This run uses the ASAP7 PDK with modified .lib files. The gates' delay, capacitance and power values were changed, so the results differ from those of the original ASAP7. The other PDK files (.lef, .gds, wire RC) are unchanged.

## src/rtl/markov_pipeline_sequencer.sv

```systemverilog
// -----------------------------------------------------------------------------
// markov_pipeline_sequencer
//
// Sequences a three-level processing tree:
//   four learners (AA, AB, BA, BB) -> two first-level merges (A, B)
//   -> one second-level merge.
// Each unit gets a single-cycle start pulse. Its completion is latched from
// the cycle after that pulse onward. A first-level merge starts as soon as
// both of its learners are finished, so merge A can run while learners BA/BB
// are still busy. A per-stage watchdog stops a run that stalls.
//
// Ports
//   clk           : clock, rising edge
//   reset         : asynchronous reset, active low
//   go            : run request, accepted only in IDLE and only with abort=0
//   abort         : cancel the current run; error is left unchanged
//   learn_done    : learner completions  {BB, BA, AB, AA}, pulse or level
//   merge1_done   : first-merge completions {B, A}, pulse or level
//   merge2_done   : second-merge completion
//   learn_start   : single-cycle start pulses to the learners
//   merge1_start  : single-cycle start pulses to the first-merge units
//   merge2_start  : single-cycle start pulse to the second merge
//   busy          : high in every state except IDLE
//   done          : single-cycle pulse when a run completes successfully
//   error         : sticky watchdog-expiry flag, cleared by the next accepted go
//   stage         : current state, 0=IDLE 1=LEARN 2=MERGE1 3=MERGE2
//
// Every output is driven straight from a flop.
// -----------------------------------------------------------------------------
module markov_pipeline_sequencer #(
  parameter int TIMEOUT_W = 16,
  parameter int TIMEOUT   = 50000
) (
  input  logic       clk,
  input  logic       reset,
  input  logic       go,
  input  logic       abort,
  input  logic [3:0] learn_done,
  input  logic [1:0] merge1_done,
  input  logic       merge2_done,
  output logic [3:0] learn_start,
  output logic [1:0] merge1_start,
  output logic       merge2_start,
  output logic       busy,
  output logic       done,
  output logic       error,
  output logic [1:0] stage
);

  typedef enum logic [1:0] {
    S_IDLE   = 2'd0,
    S_LEARN  = 2'd1,
    S_MERGE1 = 2'd2,
    S_MERGE2 = 2'd3
  } state_e;

  // The watchdog fires on the cycle its count would reach TIMEOUT. As a
  // result, the state is left exactly TIMEOUT cycles after it was entered.
  localparam logic [TIMEOUT_W-1:0] WDOG_LAST = TIMEOUT_W'(TIMEOUT - 1);
  localparam logic [TIMEOUT_W-1:0] WDOG_ONE  = TIMEOUT_W'(1);

  state_e               state_q, state_d;
  logic [3:0]           lat_l_q, lat_l_d;
  logic [1:0]           lat_m1_q, lat_m1_d;
  logic [1:0]           issued_q, issued_d;
  logic [TIMEOUT_W-1:0] wdog_q, wdog_d;
  logic [3:0]           learn_start_q, learn_start_d;
  logic [1:0]           merge1_start_q, merge1_start_d;
  logic                 merge2_start_q, merge2_start_d;
  logic                 busy_q, busy_d;
  logic                 done_q, done_d;
  logic                 error_q, error_d;

  logic [1:0]           pair_ready;
  logic [1:0]           new_m1;

  always_comb begin
    // NOTE: every variable written in this block gets a default first, so no
    // path can leave one unassigned and infer a latch.
    state_d        = state_q;
    lat_l_d        = lat_l_q;
    lat_m1_d       = lat_m1_q;
    issued_d       = issued_q;
    wdog_d         = wdog_q;
    error_d        = error_q;
    learn_start_d  = 4'b0000;
    merge1_start_d = 2'b00;
    merge2_start_d = 1'b0;
    done_d         = 1'b0;
    pair_ready     = 2'b00;
    new_m1         = 2'b00;

    // Learner completions count only after the start cycle. The start pulse
    // is still high in that cycle, so learn_start_q marks it.
    if (state_q == S_LEARN && learn_start_q == 4'b0000) begin
      lat_l_d = lat_l_q | learn_done;
    end

    // First-merge completions count once that unit's start pulse has passed.
    if (state_q == S_LEARN || state_q == S_MERGE1) begin
      lat_m1_d = lat_m1_q | (merge1_done & issued_q & ~merge1_start_q);
    end

    case (state_q)
      S_IDLE: begin
        if (go && !abort) begin
          state_d       = S_LEARN;
          learn_start_d = 4'b1111;
          lat_l_d       = 4'b0000;
          lat_m1_d      = 2'b00;
          issued_d      = 2'b00;
          wdog_d        = '0;
          error_d       = 1'b0;
        end
      end

      S_LEARN: begin
        wdog_d     = wdog_q + WDOG_ONE;
        // The next latch value is used here so that a pair's merge starts on
        // the same edge that records its second learner finishing.
        pair_ready = {&lat_l_d[3:2], &lat_l_d[1:0]};
        new_m1     = pair_ready & ~issued_q;
        merge1_start_d = new_m1;
        issued_d       = issued_q | new_m1;
        if (&lat_l_d) begin
          state_d = S_MERGE1;
          wdog_d  = '0;
        end
      end

      S_MERGE1: begin
        wdog_d = wdog_q + WDOG_ONE;
        if (&lat_m1_d) begin
          state_d        = S_MERGE2;
          merge2_start_d = 1'b1;
          wdog_d         = '0;
        end
      end

      S_MERGE2: begin
        wdog_d = wdog_q + WDOG_ONE;
        if (merge2_done && !merge2_start_q) begin
          state_d = S_IDLE;
          done_d  = 1'b1;
          wdog_d  = '0;
        end
      end

      default: state_d = S_IDLE;
    endcase

    // Abort beats the watchdog, and both beat any pulse the stage logic
    // scheduled for the same edge.
    if (state_q != S_IDLE) begin
      if (abort) begin
        state_d        = S_IDLE;
        learn_start_d  = 4'b0000;
        merge1_start_d = 2'b00;
        merge2_start_d = 1'b0;
        done_d         = 1'b0;
        wdog_d         = '0;
      end else if (wdog_q == WDOG_LAST) begin
        state_d        = S_IDLE;
        learn_start_d  = 4'b0000;
        merge1_start_d = 2'b00;
        merge2_start_d = 1'b0;
        done_d         = 1'b0;
        error_d        = 1'b1;
        wdog_d         = '0;
      end
    end

    busy_d = (state_d != S_IDLE);
  end

  // NOTE: every flop is cleared by the asynchronous reset, latches and
  // watchdog included, so no run state can survive a reset.
  always_ff @(posedge clk or negedge reset) begin
    if (!reset) begin
      state_q        <= S_IDLE;
      lat_l_q        <= 4'b0000;
      lat_m1_q       <= 2'b00;
      issued_q       <= 2'b00;
      wdog_q         <= '0;
      learn_start_q  <= 4'b0000;
      merge1_start_q <= 2'b00;
      merge2_start_q <= 1'b0;
      busy_q         <= 1'b0;
      done_q         <= 1'b0;
      error_q        <= 1'b0;
    end else begin
      // NOTE: non-blocking assignments, so every flop samples values from
      // before the edge, whatever order these statements are written in.
      state_q        <= state_d;
      lat_l_q        <= lat_l_d;
      lat_m1_q       <= lat_m1_d;
      issued_q       <= issued_d;
      wdog_q         <= wdog_d;
      learn_start_q  <= learn_start_d;
      merge1_start_q <= merge1_start_d;
      merge2_start_q <= merge2_start_d;
      busy_q         <= busy_d;
      done_q         <= done_d;
      error_q        <= error_d;
    end
  end

  assign learn_start  = learn_start_q;
  assign merge1_start = merge1_start_q;
  assign merge2_start = merge2_start_q;
  assign busy         = busy_q;
  assign done         = done_q;
  assign error        = error_q;
  assign stage        = state_q;

endmodule

```

## config.mk

```make
export PLATFORM = asap7
export DESIGN_NAME = markov_pipeline_sequencer
export DESIGN_NICKNAME = d
export VERILOG_FILES = /design/src/rtl/markov_pipeline_sequencer.sv
export SDC_FILE = /design/constraint.sdc
export NUM_CORES = 1
export LEC_CHECK = 0
export ABC_AREA = 1
export BUFFER_PORTS_ARGS = -buffer_cell BUFx2_ASAP7_75t_R
export CAP_MARGIN = 40
export CORE_UTILIZATION = 60
export CORNER = WC
export DETAILED_ROUTE_END_ITERATION = 16
export GPL_TIMING_DRIVEN = 0
export PLACE_DENSITY = 0.93
export SYNTH_ARGS = -nofsm -noshare
export SYNTH_HDL_FRONTEND = slang
export SYNTH_SLANG_ARGS = --single-unit
export WC_NLDM_LIB_FILES = /design/modified/asap7sc7p5t_AO_RVT_SS_nldm_211120.lib /design/modified/asap7sc7p5t_INVBUF_RVT_SS_nldm_220122.lib /design/modified/asap7sc7p5t_OA_RVT_SS_nldm_211120.lib /design/modified/asap7sc7p5t_SIMPLE_RVT_SS_nldm_211120.lib /design/modified/asap7sc7p5t_SEQ_RVT_SS_nldm_220123.lib
```

## constraint.sdc

```tcl
# times in ps, capacitances in fF
create_clock -name clk -period 541 [get_ports clk]
set_clock_uncertainty 20 [all_clocks]
set_input_delay 0 -clock clk [delete_from_list [all_inputs] [get_ports clk]]
set_output_delay 0 -clock clk [all_outputs]
set_load 1 [all_outputs]
```

## asap7_excerpts/config.mk

```make
# From asap7/config.mk (excerpt)
# The design's config.mk overrides what is set with ?=.
export DONT_USE_CELLS          = *x1p*_ASAP7* *xp*_ASAP7*
export DONT_USE_CELLS          += SDF* ICG*
export MIN_ROUTING_LAYER       ?= M2
export MIN_CLK_ROUTING_LAYER   ?= M4
export MAX_ROUTING_LAYER       ?= M7
```

## asap7_excerpts/tech.lef

```lef
# From asap7/lef/asap7_tech_1x_201209.lef (excerpt)
LAYER M1
  TYPE ROUTING ;
  DIRECTION VERTICAL ;
  PITCH 0.036 ;
  WIDTH 0.018 ;
END M1
LAYER M2
  TYPE ROUTING ;
  DIRECTION HORIZONTAL ;
  WIDTH 0.018 ;
  PITCH 0.045 0.036 ;
END M2
LAYER M3
  TYPE ROUTING ;
  DIRECTION VERTICAL ;
  PITCH 0.036 ;
  WIDTH 0.018 ;
END M3
LAYER M4
  TYPE ROUTING ;
  DIRECTION HORIZONTAL ;
  PITCH 0.048 ;
  WIDTH 0.024 ;
END M4
LAYER M5
  TYPE ROUTING ;
  DIRECTION VERTICAL ;
  PITCH 0.048 ;
  WIDTH 0.024 ;
END M5
LAYER M6
  TYPE ROUTING ;
  DIRECTION HORIZONTAL ;
  PITCH 0.064 ;
  WIDTH 0.032 ;
END M6
LAYER M7
  TYPE ROUTING ;
  DIRECTION VERTICAL ;
  PITCH 0.064 ;
  WIDTH 0.032 ;
  TYPE ROUTING ;
  DIRECTION VERTICAL ;
END M7
# From asap7/lef/asap7sc7p5t_28_R_1x_220121a.lef (excerpt)
SITE asap7sc7p5t
  CLASS CORE ;
  SIZE 0.054 BY 0.270 ;
END asap7sc7p5t
```

## asap7_excerpts/setRC.tcl

```tcl
# From asap7/setRC.tcl (excerpt)
# Resistance in kohm and capacitance in fF, per um of wire. Final timing uses extracted values instead.
set_layer_rc -layer M2 -resistance 4.62311E-02 -capacitance 1.84542E-01
set_layer_rc -layer M3 -resistance 3.63251E-02 -capacitance 1.53955E-01
set_layer_rc -layer M4 -resistance 2.03083E-02 -capacitance 1.89434E-01
set_layer_rc -layer M5 -resistance 1.93005E-02 -capacitance 1.71593E-01
set_layer_rc -layer M6 -resistance 1.18619E-02 -capacitance 1.76146E-01
set_layer_rc -layer M7 -resistance 1.25311E-02 -capacitance 1.47030E-01
set_wire_rc -signal -resistance 3.23151E-02 -capacitance 1.73323E-01
set_wire_rc -clock -resistance 5.13971E-02 -capacitance 1.44549E-01
```

## asap7_excerpts/modified/cells.lib

```liberty
/* modified .lib (not the original values) */
/* An excerpt, not the whole library; the values are the modified ones that the flow read. It holds,
   for a selection of cell families, the type with the most total area after synthesis of the first
   run. Some cells of the worst setup path after synthesis of the first run are included. Delay
   tables are given for some arcs of that path, cut to the rows and columns near its slews and
   loads. The other tables are samples, cut to their first index points. Units and nominal
   conditions, the same in each file, are given once. Everything else is left out. */
/* /design/modified/asap7sc7p5t_AO_RVT_SS_nldm_211120.lib (modified) */
library (asap7sc7p5t_AO_RVT_SS_nldm_211120) {
  delay_model : table_lookup;
  capacitive_load_unit (1,ff);
  leakage_power_unit : "1pW";
  time_unit : "1ps";
  voltage_unit : "1V";
  nom_voltage : 0.63;
  lu_table_template (delay_template_7x7_x1) {
    variable_1 : input_net_transition;
    variable_2 : total_output_net_capacitance;
  }
  power_lut_template (power_template_7x7_x1) {
    variable_1 : input_transition_time;
    variable_2 : total_output_net_capacitance;
  }
  cell (AOI21x1_ASAP7_75t_R) {
    area : 0.11664;
    leakage_power () {
      value : 1410.84;
    }
    pin (Y) {
      direction : output;
      function : "(!A1 * !B) + (!A2 * !B)";
      timing () {
        related_pin : "A2";
        timing_sense : negative_unate;
        timing_type : combinational;
        cell_rise (delay_template_7x7_x1) {
          index_1 ("10, 20, 40");
          index_2 ("0.36, 0.72, 1.44, 2.88");
          values ( \
            "11.8214, 13.8161, 17.7457, 25.5508", \
            "13.9604, 15.9988, 19.9273, 27.779", \
            "16.9671, 19.4158, 23.9676, 32.0608" \
          );
        }
      }
      internal_power () {
        related_pin : "B";
        when : "(!A1 * !A2)";
        rise_power (power_template_7x7_x1) {
          index_1 ("5, 10, 20");
          index_2 ("0.36, 0.72, 1.44");
          values ( \
            "0.200652, 0.203109, 0.205499", \
            "0.197194, 0.198497, 0.201879", \
            "0.193203, 0.194486, 0.19598" \
          );
        }
      }
    }
    pin (A1) {
      direction : input;
      capacitance : 1.06033;
    }
    pin (A2) {
      direction : input;
      capacitance : 0.911913;
    }
    pin (B) {
      direction : input;
      capacitance : 1.09834;
    }
  }
}
/* /design/modified/asap7sc7p5t_INVBUF_RVT_SS_nldm_220122.lib (modified) */
library (asap7sc7p5t_INVBUF_RVT_SS_nldm_211120) {
  lu_table_template (delay_template_7x7_x1) {
    variable_1 : input_net_transition;
    variable_2 : total_output_net_capacitance;
  }
  cell (BUFx2_ASAP7_75t_R) {
    area : 0.0729;
    leakage_power () {
      value : 735.501;
    }
    pin (Y) {
      direction : output;
      function : "A";
      timing () {
        related_pin : "A";
        timing_sense : positive_unate;
        timing_type : combinational;
        cell_rise (delay_template_7x7_x1) {
          index_1 ("5, 10, 20");
          index_2 ("1.44, 2.88, 5.76");
          values ( \
            "26.3597, 32.0812, 42.5146", \
            "28.4085, 34.1556, 44.4817", \
            "32.2888, 37.984, 48.4271" \
          );
        }
      }
    }
    pin (A) {
      direction : input;
      capacitance : 0.633125;
    }
  }
  cell (INVx1_ASAP7_75t_R) {
    area : 0.04374;
    leakage_power () {
      value : 516.225;
    }
    pin (Y) {
      direction : output;
      function : "!A";
      timing () {
        related_pin : "A";
        timing_sense : negative_unate;
        timing_type : combinational;
        cell_fall (delay_template_7x7_x1) {
          index_1 ("20, 40");
          index_2 ("0.72, 1.44");
          values ( \
            "11.9892, 15.5369", \
            "16.1666, 21.1802" \
          );
        }
      }
    }
    pin (A) {
      direction : input;
      capacitance : 0.648218;
    }
  }
}
/* /design/modified/asap7sc7p5t_OA_RVT_SS_nldm_211120.lib (modified) */
library (asap7sc7p5t_OA_RVT_SS_nldm_211120) {
  lu_table_template (delay_template_7x7_x1) {
    variable_1 : input_net_transition;
    variable_2 : total_output_net_capacitance;
  }
  cell (OAI22x1_ASAP7_75t_R) {
    area : 0.1458;
    leakage_power () {
      value : 1180.47;
    }
    pin (Y) {
      direction : output;
      function : "(!A1 * !A2) + (!B1 * !B2)";
      timing () {
        related_pin : "A1";
        timing_sense : negative_unate;
        timing_type : combinational;
        cell_rise (delay_template_7x7_x1) {
          index_1 ("5, 10");
          index_2 ("0.72, 1.44, 2.88");
          values ( \
            "16.965, 22.215, 32.4976", \
            "18.2795, 23.5866, 33.9457" \
          );
        }
      }
    }
    pin (A1) {
      direction : input;
      capacitance : 0.956782;
    }
    pin (A2) {
      direction : input;
      capacitance : 1.09105;
    }
    pin (B1) {
      direction : input;
      capacitance : 0.873169;
    }
    pin (B2) {
      direction : input;
      capacitance : 1.00732;
    }
  }
}
/* /design/modified/asap7sc7p5t_SIMPLE_RVT_SS_nldm_211120.lib (modified) */
library (asap7sc7p5t_SIMPLE_RVT_SS_nldm_211120) {
  lu_table_template (delay_template_7x7_x1) {
    variable_1 : input_net_transition;
    variable_2 : total_output_net_capacitance;
  }
  power_lut_template (power_template_7x7_x1) {
    variable_1 : input_transition_time;
    variable_2 : total_output_net_capacitance;
  }
  cell (AND2x2_ASAP7_75t_R) {
    area : 0.08748;
    leakage_power () {
      value : 1129.23;
    }
    pin (Y) {
      direction : output;
      function : "(A * B)";
      timing () {
        related_pin : "A";
        timing_sense : positive_unate;
        timing_type : combinational;
        cell_rise (delay_template_7x7_x1) {
          index_1 ("5, 10");
          index_2 ("1.44, 2.88");
          values ( \
            "33.148, 39.7945", \
            "34.8184, 41.4616" \
          );
        }
      }
    }
    pin (A) {
      direction : input;
      capacitance : 0.434071;
    }
    pin (B) {
      direction : input;
      capacitance : 0.475676;
    }
  }
  cell (NAND2x1_ASAP7_75t_R) {
    area : 0.08748;
    leakage_power () {
      value : 489.552;
    }
    pin (Y) {
      direction : output;
      function : "(!A) + (!B)";
      timing () {
        related_pin : "A";
        timing_sense : negative_unate;
        timing_type : combinational;
        cell_rise (delay_template_7x7_x1) {
          index_1 ("10, 20, 40, 80, 160, 320");
          index_2 ("1.44, 2.88");
          values ( \
            "20.0715, 28.8236", \
            "23.3623, 32.1147", \
            "30.2649, 39.1692", \
            "40.9385, 52.3807", \
            "55.7083, 71.267", \
            "76.0481, 97.5449" \
          );
        }
      }
      timing () {
        related_pin : "B";
        timing_sense : negative_unate;
        timing_type : combinational;
        cell_fall (delay_template_7x7_x1) {
          index_1 ("40, 80, 160");
          index_2 ("0.72, 1.44, 2.88");
          values ( \
            "16.3886, 21.0742, 28.4504", \
            "20.9787, 27.4061, 37.6058", \
            "26.3868, 35.3696, 49.3776" \
          );
        }
      }
      internal_power () {
        related_pin : "B";
        rise_power (power_template_7x7_x1) {
          index_1 ("5, 10, 20");
          index_2 ("0.72, 1.44");
          values ( \
            "0.176511, 0.182032", \
            "0.169261, 0.176174", \
            "0.163632, 0.167361" \
          );
        }
      }
    }
    pin (A) {
      direction : input;
      capacitance : 0.832409;
    }
    pin (B) {
      direction : input;
      capacitance : 0.832;
    }
  }
  cell (NOR2x1_ASAP7_75t_R) {
    area : 0.08748;
    leakage_power () {
      value : 770.942;
    }
    pin (Y) {
      direction : output;
      function : "(!A * !B)";
      timing () {
        related_pin : "A";
        timing_sense : negative_unate;
        timing_type : combinational;
        cell_rise (delay_template_7x7_x1) {
          index_1 ("5, 10, 20");
          index_2 ("0.72, 1.44, 2.88");
          values ( \
            "16.5942, 22.1278, 33.0743", \
            "18.5364, 24.1111, 35.1025", \
            "21.8986, 27.5149, 38.5733" \
          );
        }
      }
    }
    pin (A) {
      direction : input;
      capacitance : 0.761566;
    }
    pin (B) {
      direction : input;
      capacitance : 0.77408;
    }
  }
  cell (OR2x2_ASAP7_75t_R) {
    area : 0.08748;
    leakage_power () {
      value : 1199.91;
    }
    pin (Y) {
      direction : output;
      function : "(A) + (B)";
      timing () {
        related_pin : "A";
        timing_sense : positive_unate;
        timing_type : combinational;
        cell_rise (delay_template_7x7_x1) {
          index_1 ("5, 10");
          index_2 ("1.44, 2.88, 5.76");
          values ( \
            "29.9503, 36.0425, 47.0688", \
            "32.1123, 38.1987, 49.2598" \
          );
        }
      }
    }
    pin (A) {
      direction : input;
      capacitance : 0.397349;
    }
    pin (B) {
      direction : input;
      capacitance : 0.40893;
    }
  }
  cell (TIEHIx1_ASAP7_75t_R) {
    area : 0.04374;
    leakage_power () {
      value : 0.699682;
    }
    pin (H) {
      direction : output;
      function : "1";
    }
  }
  cell (XNOR2x2_ASAP7_75t_R) {
    area : 0.16038;
    leakage_power () {
      value : 1639.98;
    }
    pin (Y) {
      direction : output;
      function : "(A * B) + (!A * !B)";
      timing () {
        related_pin : "A";
        timing_sense : positive_unate;
        timing_type : combinational;
        when : "B";
        cell_rise (delay_template_7x7_x1) {
          index_1 ("5, 10, 20");
          index_2 ("1.44, 2.88, 5.76");
          values ( \
            "39.6379, 46.953, 59.5924", \
            "41.2829, 48.6006, 61.2412", \
            "44.525, 51.8294, 64.4739" \
          );
        }
      }
    }
    pin (A) {
      direction : input;
      capacitance : 1.11872;
    }
    pin (B) {
      direction : input;
      capacitance : 1.0649;
    }
  }
}
/* /design/modified/asap7sc7p5t_SEQ_RVT_SS_nldm_220123.lib (modified) */
library (asap7sc7p5t_SEQ_RVT_SS_nldm_220123) {
  lu_table_template (delay_template_7x7) {
    variable_1 : input_net_transition;
    variable_2 : total_output_net_capacitance;
  }
  power_lut_template (passive_power_template_7x1) {
    variable_1 : input_transition_time;
  }
  cell (DFFASRHQNx1_ASAP7_75t_R) {
    area : 0.37908;
    leakage_power () {
      value : 2843.12;
    }
    pin (QN) {
      direction : output;
      function : "IQN";
      timing () {
        related_pin : "CLK";
        timing_sense : non_unate;
        timing_type : rising_edge;
        cell_fall (delay_template_7x7) {
          index_1 ("5, 10");
          index_2 ("5.76, 11.52");
          values ( \
            "136.888, 172.821", \
            "138.915, 174.887" \
          );
        }
      }
    }
    pin (CLK) {
      direction : input;
      capacitance : 0.494739;
      internal_power () {
        when : "(!D * !RESETN * !SETN * !QN)";
        rise_power (passive_power_template_7x1) {
          index_1 ("5, 10");
          values ( \
            "0.222881, 0.221231" \
          );
        }
      }
    }
    pin (D) {
      direction : input;
      capacitance : 0.601705;
    }
    pin (RESETN) {
      direction : input;
      capacitance : 0.802588;
    }
    pin (SETN) {
      direction : input;
      capacitance : 1.17011;
    }
    ff (IQN,IQNN) {
      clear : "!SETN";
      clocked_on : "CLK";
      next_state : "!D";
      preset : "!RESETN";
    }
  }
}
```

# results with the modified .lib
# After elaboration in Yosys (flattened, before gate mapping)
# Index checks and enable logic that the tools add are counted.
# totals
word_cells	89
inputBits	11
regBits	36
out_inout_bits	12
# classes
n_eq_ne	5
bitwise_logic	8
reduce_logical	16
n_addsub	1
mux	48
# ops
op	count
2-to-1 mux 16 bit	7
one-hot mux 16 bit (4 select lines)	1
2-to-1 mux 4 bit	8
2-to-1 mux 2 bit	15
adder 16 x 1 -> 16 bit (second input constant)	1
== test 16 bit (second input constant)	1
2-to-1 mux 1 bit	15
one-hot mux 2 bit (4 select lines)	1
AND reduction 2 bit	4
AND 2 bit	3
nonzero test 2 bit	3
== test 2 bit (second input constant)	2
logical NOT 4 bit	1
NOT 2 bit	2
bitwise OR 2 bit	2
bitwise OR 4 bit	1
one-hot mux 2 bit (2 select lines)	1
AND reduction 4 bit	1
logical AND 1 bit	3
== test 2 x 1 -> 1 bit (second input constant)	1
logical NOT 1 bit	2
logical NOT 2 bit	1
!= test 2 bit (second input constant)	1
logical OR 1 bit	1

# Longest topological paths before layout
# Gate-level depths: netlist of the first run.
# depth
ltp_word	11
mapped_depth	11
mapped_depth_nobuf	11

# Worst setup path before layout of the first run
# No wires, ideal clock.
# synth_path
kind	flip-flop to flip-flop
start	reg state_q[1], in the netlist stage[1]
end	reg wdog_q[11]
synth_period_minus_slack_ps	458.7
arrival_ps	398.2
setup_time_ps	40.5
path_stages_with_launch	10
required_time_ps	480.5
path_buffers	0
slack_ps	82.3
path_cell_list	DFFASRHQNx1 -> NAND2x1 -> NAND2x2 -> AOI21x1 -> INVx1 -> NAND2x1 -> AOI21x1 -> NAND2x2 -> NAND2x1 -> AOI21x1
# synth_via
elab_chain_cells	9
word_cells_on_any_way	17
classes_between	eq/ne (3); mux (8); reduce/logical (6)
# synth_lines
item	line_no	source
start: declaration	62	state_e state_q, state_d;
start signal: assignment	194	state_q <= state_d;
== test 2 x 1 -> 1 bit or == test 2 bit (tied branches)	95, 100, 104	
logical AND 1 bit or logical OR 1 bit (tied branches)	95, 100	
2-to-1 mux 4 bit or 2-to-1 mux 2 bit (tied branches)	95, 100	
AND reduction 4 bit or AND reduction 2 bit (tied branches)	125, 133	
2-to-1 mux 16 bit (on tied branches)	125, 133	
one-hot mux 16 bit (4 select lines)	104	case (state_q)
2-to-1 mux 16 bit	162	end else if (wdog_q == WDOG_LAST) begin
2-to-1 mux 16 bit	155	if (abort) begin
2-to-1 mux 16 bit (*)	154	if (state_q != S_IDLE) begin
net wdog_d[11]	66	logic [TIMEOUT_W-1:0] wdog_q, wdog_d;
end signal: assignment	198	wdog_q <= wdog_d;
end: declaration	66	
# Mark *: on every way through the listed nets, which the timed path passes. The rest lies on a longest branch.
# A chain may end at the register's enable or synchronous reset.

# Worst setup path after layout of the first run
# layout_path
start	reg wdog_q[8]
end	reg wdog_q[10]
# layout_via
elab_chain_cells	6
word_cells_on_any_way	9
classes_between	add/sub (1); eq/ne (1); mux (7)
# layout_lines
item	line_no
adder 16 x 1 -> 16 bit	118, 132, 141
2-to-1 mux 16 bit (on tied branches)	142, 125, 133
one-hot mux 16 bit (4 select lines)	104
2-to-1 mux 16 bit	162
2-to-1 mux 16 bit	155
2-to-1 mux 16 bit (*)	154
net wdog_d[10]	66
# Marked as above.

# Cells and area after synthesis of the first run, for the excerpt's cell types
# synth_cell_usage
cell_type	count	area_um2
DFFASRHQNx1	33	12.510
NAND2x1	42	3.674
AOI21x1	20	2.333
INVx1	44	1.925
NOR2x1	17	1.487
AND2x2	14	1.225
OAI22x1	6	0.875
BUFx2	6	0.437
OR2x2	4	0.350
XNOR2x2	2	0.321
TIEHIx1	1	0.044
other types (17)	54	6.765
total	243	31.945

# Cell delays on the worst setup path before layout of the first run
# No wires, ideal clock.
# synth_path_start
kind	flip-flop to flip-flop
launch_clk_at_ps	0.0
# synth_path_arcs
cell_type	pins	edge_in_out	input_transition_ps	load_cap_fF	cell_delay_ps	t_out_ps
DFFASRHQNx1	CLK->QN	rise->fall	0.0	6.29	138.2	138.2
NAND2x1	A->Y	fall->rise	101.0	2.79	56.5	194.7
NAND2x2	A->Y	rise->fall	65.0	1.97	21.4	216.1
AOI21x1	A2->Y	fall->rise	21.6	1.42	20.1	236.2
INVx1	A->Y	rise->fall	27.5	0.80	14.0	250.3
NAND2x1	A->Y	fall->rise	13.9	1.69	22.9	273.1
AOI21x1	A2->Y	rise->fall	32.3	5.79	34.4	307.5
NAND2x2	A->Y	fall->rise	52.6	8.79	52.4	359.9
NAND2x1	B->Y	rise->fall	75.0	0.91	22.0	382.0
AOI21x1	A2->Y	fall->rise	25.4	0.60	16.2	398.2
# synth_path_end
arrival_ps	398.2
required_time_ps	480.5
slack_ps	82.3

# results with the modified .lib
==> results of run 1 <==
[worst min-delay path by stage]
stage                       to      startpoint  cells past startpoint  slack (ps)
5_1_grt        merge1_start[1]           reset                      6           4
4_1_cts            lat_m1_q[1]  merge1_done[1]                      7         0.8
2_1_floorplan             busy           reset                      0         -51
3_5_place_dp        lat_l_q[0]           reset                      1          42
6_report            lat_l_q[3]   learn_done[3]                      6           6
3_3_place_gp        lat_l_q[0]           reset                      1          42
[final cells by class]
type | instances | share of cell area
well taps | 52 | 0.03815
inverters | 48 | 0.05539
tie cells | 33 | 0.03632
plain buffers | 7 | 0.01321
multi-input cells | 154 | 0.4193
clock buffers | 6 | 0.01357
flip-flops and latches | 33 | 0.3147
repair buffers | 56 | 0.1053
clock inverters | 2 | 0.004035
[cells in the mapped netlist, drive strengths merged]
cell type,count,area (µm²)
AND2,14,1.225
OA21,1,0.1021
OR2,4,0.3499
INV,48,2.202
AO21,11,0.9623
AO32,2,0.2333
AND3,4,0.3499
AND4,2,0.2041
AO31,2,0.4666
OAI22,6,0.8748
TIEHI,1,0.04374
NOR2,21,2.070
NAND2,48,4.549
DFFASRHQN,33,12.51
AOI21,20,2.333
XNOR2,2,0.3208
BUF,7,0.5249
AOI211,2,0.3499
OAI21,6,0.6998
NOR3,2,0.3208
NAND3,7,1.254
[registers in the layout, summed over array words and instances (netlist names)]
| register | flops |
|---|---|
| merge1_start | 2 |
| error | 1 |
| busy | 1 |
| merge2_start | 1 |
| wdog_q | 16 |
| done | 1 |
| lat_m1_q | 2 |
| stage | 2 |
| learn_start | 1 |
| lat_l_q | 4 |
| issued_q | 2 |
[timing repair]
action / in CTS / in global routing
setup endpoints to repair: 0 / 4
hold buffers: 28 / 2
endpoints found under the hold margin: 66 / 2
setup buffers: 0 / 4
[metrics by stage]
stage,worst slack (ps),util,power [W],cell area [µm²]
2_1_floorplan,82.33,-,0.0001595,33.34
3_3_place_gp,42.33,0.7179,0.0001746,36.46
3_5_place_dp,35.11,0.7179,0.0001775,36.46
4_1_cts,14.75,0.7738,0.0002167,39.31
5_1_grt,1.382,0.7824,0.0002294,39.75
6_report,13.59,0.7824,0.0002221,39.75
[cell families after synthesis]
kind of cell              Yosys count
AOI/OAI and AO/OA                  50
other                               1
xor gates and xnor gates            2
and+or+nand+nor                   102
DFF                                33
buffers and inverters              55
[report_power, final]
part,switching (W),internal [W]
Sequential,0.00000953,0.0000591
Combinational,0.0000699,0.0000467
Clock,0.0000229,0.0000139
Total,0.000102,0.000120
[worst max-delay path, delay by kind of cell, from the launching register on]
family	cells	cell delay, ps
buf+inv	2	97
simple gates	5	202
compound gates	2	43
flops	1	130
[placed cells by master (no fill, tap or decap), types with 4 or more instances in the layout]
cell	count
BUFx2	66
NOR2x2	4
NAND2x2	6
NOR2x1	17
OAI22x1	6
OR2x2	4
TIEHIx1	33
OAI21x1	6
AND3x1	4
AO21x1	11
DFFASRHQNx1	33
NAND2x1	42
INVx1	44
AND2x2	14
NAND3x1	6
AOI21x1	20
[metal layers]
| layer | global-route usage | wire length (µm) |
|---|---|---|
| M7 | 0 | 0 |
| M6 | 0 | 0 |
| M5 | 0.02986 | 22 |
| M4 | 0.02157 | 55 |
| M3 | 0.2208 | 371 |
| M2 | 0.1976 | 209 |
==> impl_metrics.yaml, run 1 <==
grt:
  grt_pass1_vias: 2258
  grt_max_degree: 34
  grt_pass1_wl_mm: 1.053
  grt.total_usage: 0.09750
  grt-ovfl-total: 0
die:
  start_util: 0.6289
  die_x_um: 9.296
  io_pins: 23
  core_area_um2: 50.80
  die_area_um2: 86.42
  rows: 26
  die_h_um: 9.296
cells_and_area:
  final_layout_size_suffix_gt1_frac: 0.3215
  final_cell_count_no_fill: 391
  antenna_cells: 0
  seqCellArea_um2: 12.51
  synthToLayoutAreaGrowth_pct: 24.42
  multiInputGateArea_um2: 16.66
  nets: 349
  fill_cells: 196
clock_network:
  clkLatencyLatePin_ps: 95
  clk_path_buf_depth: 2
  cts_sinks: 33
  cts_buffers: 5
  root_buffer: "BUFx2"
  htree_levels: 2
  path_clk_slew_ps: 66
  cts_tree: "built"
yosys:
  synth_comb_area_leader: "simple AND/OR/NAND/NOR gates"
  postSynthAreaPerCell_um2: 0.1315
  ys_warn_count: 1
  synth-simple-area-share: 0.3231
  yosysSeqAreaShare: 0.3916
  synthXorXnorAreaFrac: 0.01004
  syn_area_um2: 31.95
  syn_inst: 243
  synth_adder_area_share: 0
  synth_compound_area_frac: 0.1885
  ys_seq_elements: 33
  ys_types: 28
route:
  antenna_left: 0
  first_pass_iters: 3
  wl_per_cell_um: 1.683
  vias: 2376
  drc_errors: 0
  routed_wl_um: 658
  drt_iter0_drc: 50
  vias_per_cell: 6.077
sta:
  worstMarginPinSlew_ps: 160.9
  slew-limit-headroom: 0.4973
  hold_viol: 0
  fmax_ghz: 1.896
  tns_ps: 0
  rsz0062_at_grt: "no"
  drv_slew: 0
  setup_viol: 0
  timing.final.crit_share: 0.9749
  hold_ws_ps: 5.905
  period_minus_slack_ps: 527.4
run:
  drv_cap: 0
pwr:
  p_per_area_nw_per_um2: 5589
  leakage_nw: 215.0
  peakVddDrop_mv: 1.493
placement:
  io_buffers: 22
  place_hpwl_um: 423
  place_congestion: 0.5137
  dp_cells: 349
worst_setup_path:
  cp_cell_sequence: "NOR2x2 > AND2x2 > AND2x2 > AOI21x1 > BUFx2 > NOR2x2 > INVx1 > NAND2x1 > AOI21x1"
  critPathCaptureType: "flop"
  cpPeakStageDelay_ps: 130
  reg2regPathDepth: 9
  rrSetupSlack_ps: 14
  start_kind: "flop"
  worstPathMaxFanout: 6
  reg2reg_from: "wdog_q[8]"
  crit_start: "wdog_q[8]"
  r2r_end: "wdog_q[10]"
  worstPathRequired_ps: 583
  cp-endpoint: "wdog_q[10]"
  worstSetupPathType: "reg2reg"
  cp_slowest_cell: "DFFASRHQNx1"
  worstPathArrival_ps: 569
run_status:
  outcome: "finished clean"
hold_path:
  hold_path_class: "in2reg"
(Power assumes the default switching activity.)
==> run 2, diff against run 1 <==
- CORE_MARGIN: default -> 0.5
# results with the modified .lib
==> run 2 against run 1 <==
Against the previous run: final cell count is 1.3% lower; die area is 20% lower; maximum frequency hardly changed; largest power group unchanged; highest routed layer unchanged.
==> impl_metrics.yaml, run 2 (synthesized netlist as in run 1, its figures left out) <==
run_status:
  outcome: "finished clean"
die:
  io_pins: 23
  die_h_um: 8.296
  die_area_um2: 68.82
  start_util: 0.6289
  die_x_um: 8.296
  rows: 26
  core_area_um2: 50.80
cells_and_area:
  reg_top3: "wdog_q: 16 flops, lat_l_q: 4 flops"
  antenna_cells: 0
  mostFrequentLayoutCells: "60 x BUFx2, 44 x INVx1, 42 x NAND2x1"
  mostFrequentLayoutCell: "BUFx2"
  nets: 344
  seqCellArea_um2: 12.51
  design_area_um2: 39.61
  utilization: 0.7799
  synthToLayoutAreaGrowth_pct: 24.01
  fill_cells: 206
  multiInputGateArea_um2: 16.66
  final_cell_count_no_fill: 386
  final_layout_size_suffix_gt1_frac: 0.3114
  top_register: "wdog_q"
  largest_register_ffs: 16
worst_setup_path:
  worstSetupPathType: "reg2reg"
  worstPathMaxFanout: 9
  start_kind: "flop"
  worstPathRequired_ps: 576
  critPathCaptureType: "flop"
  worstPathArrival_ps: 562
clock_network:
  cts_tree: "built"
  clkLatencyLatePin_ps: 90
  cts_sinks: 33
  clk_path_buf_depth: 2
  root_buffer: "BUFx2"
  htree_levels: 2
  cts_buffers: 5
  path_clk_slew_ps: 61
pwr:
  power_w: 0.0002278
  pwr-share-seq: 0.300
  p_per_area_nw_per_um2: 5750
  swShare: 0.4498
  peakVddDrop_mv: 1.891
  comb_power_share: 0.514
  clock_power_share: 0.186
  power_switching_w: 0.0001025
  power.internal_w: 0.0001251
  leakage_nw: 215.3
route:
  antenna_left: 0
  m4WireLength_um: 50
  routed_wl_um: 655
  drc_errors: 0
  drt_iter0_drc: 39
  m2Wirelength_um: 213
  m3_length_um: 372
  wl_per_cell_um: 1.697
  first_pass_iters: 4
  vias: 2365
  vias_per_cell: 6.127
placement:
  place_hpwl_um: 428
  dp_cells: 349
  placed_area_um2: 36.46
  place_congestion: 0.5451
  io_buffers: 22
sta:
  setup_viol: 0
  fmax_ghz: 1.897
  timing.final.crit_share: 0.9743
  slew-limit-headroom: 0.4688
  hold_viol: 0
  worstMarginPinSlew_ps: 170.0
  rsz0062_at_grt: "no"
  period_minus_slack_ps: 527.1
  tns_ps: 0
  drv_slew: 0
run:
  drv_cap: 0
grt:
  grt_pass1_vias: 2327
  grt_pass1_wl_mm: 1.051
  grt_max_degree: 34
  grt.total_usage: 0.1267
  grt-ovfl-total: 0
hold_path:
  hold_path_class: "in2reg"
run 2: worst paths after layout:
kind	start	to	slack (ps)	depth (start not counted)
max reg2reg	stage[0]	wdog_q[0]	14	8
max in group asynchronous	reset	wdog_q[3]	437	6
min in group asynchronous	reset	lat_l_q[0]	9	6
min reg2reg	lat_m1_q[0]	lat_m1_q[0]	82	3
max	stage[0]	wdog_q[0]	14	8
min	merge1_done[0]	lat_m1_q[0]	4	7
run 2: repair_timing:
action / in CTS / in global routing
setup buffers: 0 / 3
endpoints found under the hold margin: 66 / 0
endpoints found under the setup margin: 0 / 11
hold buffers: 26 / 0
run 2: critical path, cell delays in order (launching register included):
cell,delay (ps)
DFFASRHQNx1,153
INVx4,28
NAND3x2,33
OAI21x1,39
NAND2x2,33
OAI21x1,64
NAND2x2,75
INVx2,21
AOI211x1,22
run 2: layer usage:
layer,GRT usage,share of wire,vias to the layer above
M7,0,0,-
M6,0,0,0
M5,0.03647,0.027,0
M4,0.02202,0.076,25
M3,0.2959,0.57,166
M2,0.2548,0.33,1275
M1,-,-,899
run 2: layout make-up:
type,count,share of cell area
inverters,48,0.05558
well taps,52,0.03828
multi-input cells,154,0.4207
repair buffers,51,0.09827
clock buffers,7,0.01951
clock inverters,1,0.002208
flip-flops and latches,33,0.3158
plain buffers,7,0.01325
tie cells,33,0.03644
run 2: power by group through the flow:
stage	Combinational (W)	Clock [W]	Sequential (W)
after floorplan	0.0000904	0	0.0000691
after global placement	0.000105	0	0.0000698
after detailed placement	0.000107	0	0.0000703
after CTS	0.000110	0.0000424	0.0000687
after global routing	0.000121	0.0000443	0.0000687
final	0.000117	0.0000425	0.0000682
run 2: metrics by stage:
stage / hold slack (ps) / setup WS (ps)
4_1_cts: 4.943 / 13.70
5_1_grt: 2.784 / 2.732
6_report: 4.108 / 13.92
3_3_place_gp: 40.30 / 43.12
2_1_floorplan: -51.07 / 82.33
3_5_place_dp: 41.59 / 33.48
==> run 3, diff against run 2 <==
- clock period: 541 -> 520 ps (I/O delays scaled with it)
# results with the modified .lib
==> run 3 against run 2 <==
Against the previous run: worst setup slack got worse by 4.4 ps; global-route usage up 0.41 points; clock-buffer cell count did not move; critical path depth is the same; largest cell class unchanged.
==> impl_metrics.yaml, run 3 (synthesized netlist as in run 1, its figures left out) <==
run_status:
  outcome: "finished clean"
cells_and_area:
  utilization: 0.7899
  top_register: "wdog_q"
  multiInputGateArea_um2: 16.81
  reg_top3: "wdog_q: 16 flops, lat_l_q: 4 flops"
  mostFrequentLayoutCells: "65 x BUFx2, 44 x INVx1, 42 x NAND2x1"
  largest_register_ffs: 16
  fill_cells: 202
  seqCellArea_um2: 12.51
  mostFrequentLayoutCell: "BUFx2"
  final_layout_size_suffix_gt1_frac: 0.3235
  antenna_cells: 0
  nets: 350
  synthToLayoutAreaGrowth_pct: 25.60
sta:
  fmax_ghz: 1.959
  slew-limit-headroom: 0.4783
  tns_ps: 0
  timing.final.crit_share: 0.9816
  worstMarginPinSlew_ps: 167.0
  rsz0062_at_grt: "no"
  setup_viol: 0
  period_minus_slack_ps: 510.4
  drv_slew: 0
  hold_viol: 0
grt:
  use_m4: 0.02385
  grt_max_degree: 34
  grtUsagem3: 0.3030
  top_usage_layer: "M3"
  grt_pass1_wl_mm: 1.075
  grt-ovfl-total: 0
  grt_pass1_vias: 2323
  grt.total_usage: 0.1308
  grtUsagem2: 0.2605
placement:
  place_hpwl_um: 428
  io_buffers: 22
  place_congestion: 0.5451
clock_network:
  cts_tree: "built"
  clkLatencyLatePin_ps: 91
  htree_levels: 2
  clk_path_buf_depth: 2
  root_buffer: "BUFx2"
  path_clk_slew_ps: 62
  cts_sinks: 33
  cts_buffers: 5
pwr:
  power_switching_w: 0.0001091
  power.internal_w: 0.0001344
  swShare: 0.4476
  pwr-share-seq: 0.292
  comb_power_share: 0.525
  clock_power_share: 0.183
  leakage_nw: 218.0
  peakVddDrop_mv: 1.888
  p_per_area_nw_per_um2: 6074
route:
  first_pass_iters: 3
  wl_per_cell_um: 1.763
  antenna_left: 0
  vias_per_cell: 6.171
  routed_wl_um: 691
  drt_iter0_drc: 20
  drc_errors: 0
  vias: 2419
worst_setup_path:
  worstPathMaxFanout: 9
  worstPathArrival_ps: 548
  worstSetupPathType: "reg2reg"
  critPathCaptureType: "flop"
  start_kind: "flop"
  worstPathRequired_ps: 558
die:
  die_area_um2: 68.82
  io_pins: 23
  core_area_um2: 50.80
  die_h_um: 8.296
  start_util: 0.6289
  rows: 26
  die_x_um: 8.296
hold_path:
  hold_path_class: "in2reg"
run:
  drv_cap: 0
## run 3: cell count changes in the layout (fill, tap and decap cells not counted), sizes merged
cell,delta
NAND2,+1
BUF,+5
## run 3: what timing repair did
item | in CTS | in global routing
hold endpoints to repair | 66 | 0
setup buffers | 0 | 7
hold buffers | 27 | 0
setup endpoints to repair | 0 | 12
## run 3: cell type report
cell class                 instances  share of cell area
clock inverter                     1            0.002180
tie                               33             0.03597
clock buffer                       7             0.01926
multi-input combinational        155              0.4190
tap                               52             0.03779
timing repair buffer              56              0.1061
sequential                        33              0.3118
buffer                             7             0.01308
inverter                          48             0.05487
## run 3: metal layers
layer,up-vias,part of all wire,routed length [µm]
M1,912,-,-
M2,1290,0.31,216
M3,182,0.56,385
M4,35,0.091,63
M5,0,0.038,26
M6,0,0,0
M7,-,0,0
## run 3: path summary, 6_finish.rpt
path                                 from           to  slack [ps]  cells after the start
min in group asynchronous           reset   wdog_q[14]          14                      6
min                        merge1_done[0]  lat_m1_q[0]           5                      7
max                              stage[0]    wdog_q[3]          10                      8
max reg2reg                      stage[0]    wdog_q[3]          10                      8
max in group asynchronous           reset    wdog_q[2]         420                      6
min reg2reg                   lat_m1_q[0]  lat_m1_q[0]          82                      3
## run 3: power by group through the flow
stage	clock network (W)	registers (W)	logic (W)
after floorplan	0	0.0000719	0.0000941
after global placement	0	0.0000727	0.000109
after detailed placement	0	0.0000731	0.000111
after CTS	0.0000442	0.0000715	0.000115
after global routing	0.0000459	0.0000717	0.000133
final	0.0000445	0.0000712	0.000128
## run 3: per-stage QoR
| stage | total power, W | worst slack, ps | instances | instance area (µm²) | hold WS (ps) |
|---|---|---|---|---|---|
| 2_1_floorplan | 0.0001660 | 61.33 | 275 | 33.34 | -51.07 |
| 6_report | 0.0002437 | 9.550 | 392 | 40.12 | 5.342 |
| 5_1_grt | 0.0002503 | 1.948 | 392 | 40.12 | 4.437 |
| 4_1_cts | 0.0002304 | 2.411 | 384 | 39.40 | 4.943 |
| 3_5_place_dp | 0.0001844 | 12.48 | 349 | 36.46 | 41.59 |
| 3_3_place_gp | 0.0001814 | 22.12 | 349 | 36.46 | 40.30 |
## run 3: critical path, stage by stage (launching register included)
cell	delay (ps)
DFFASRHQNx1	154
INVx4	28
NAND3x2	32
OAI21x1	39
NAND2x2	30
OAI21x1	59
BUFx2	61
AO21x1	32
AOI21x1	17
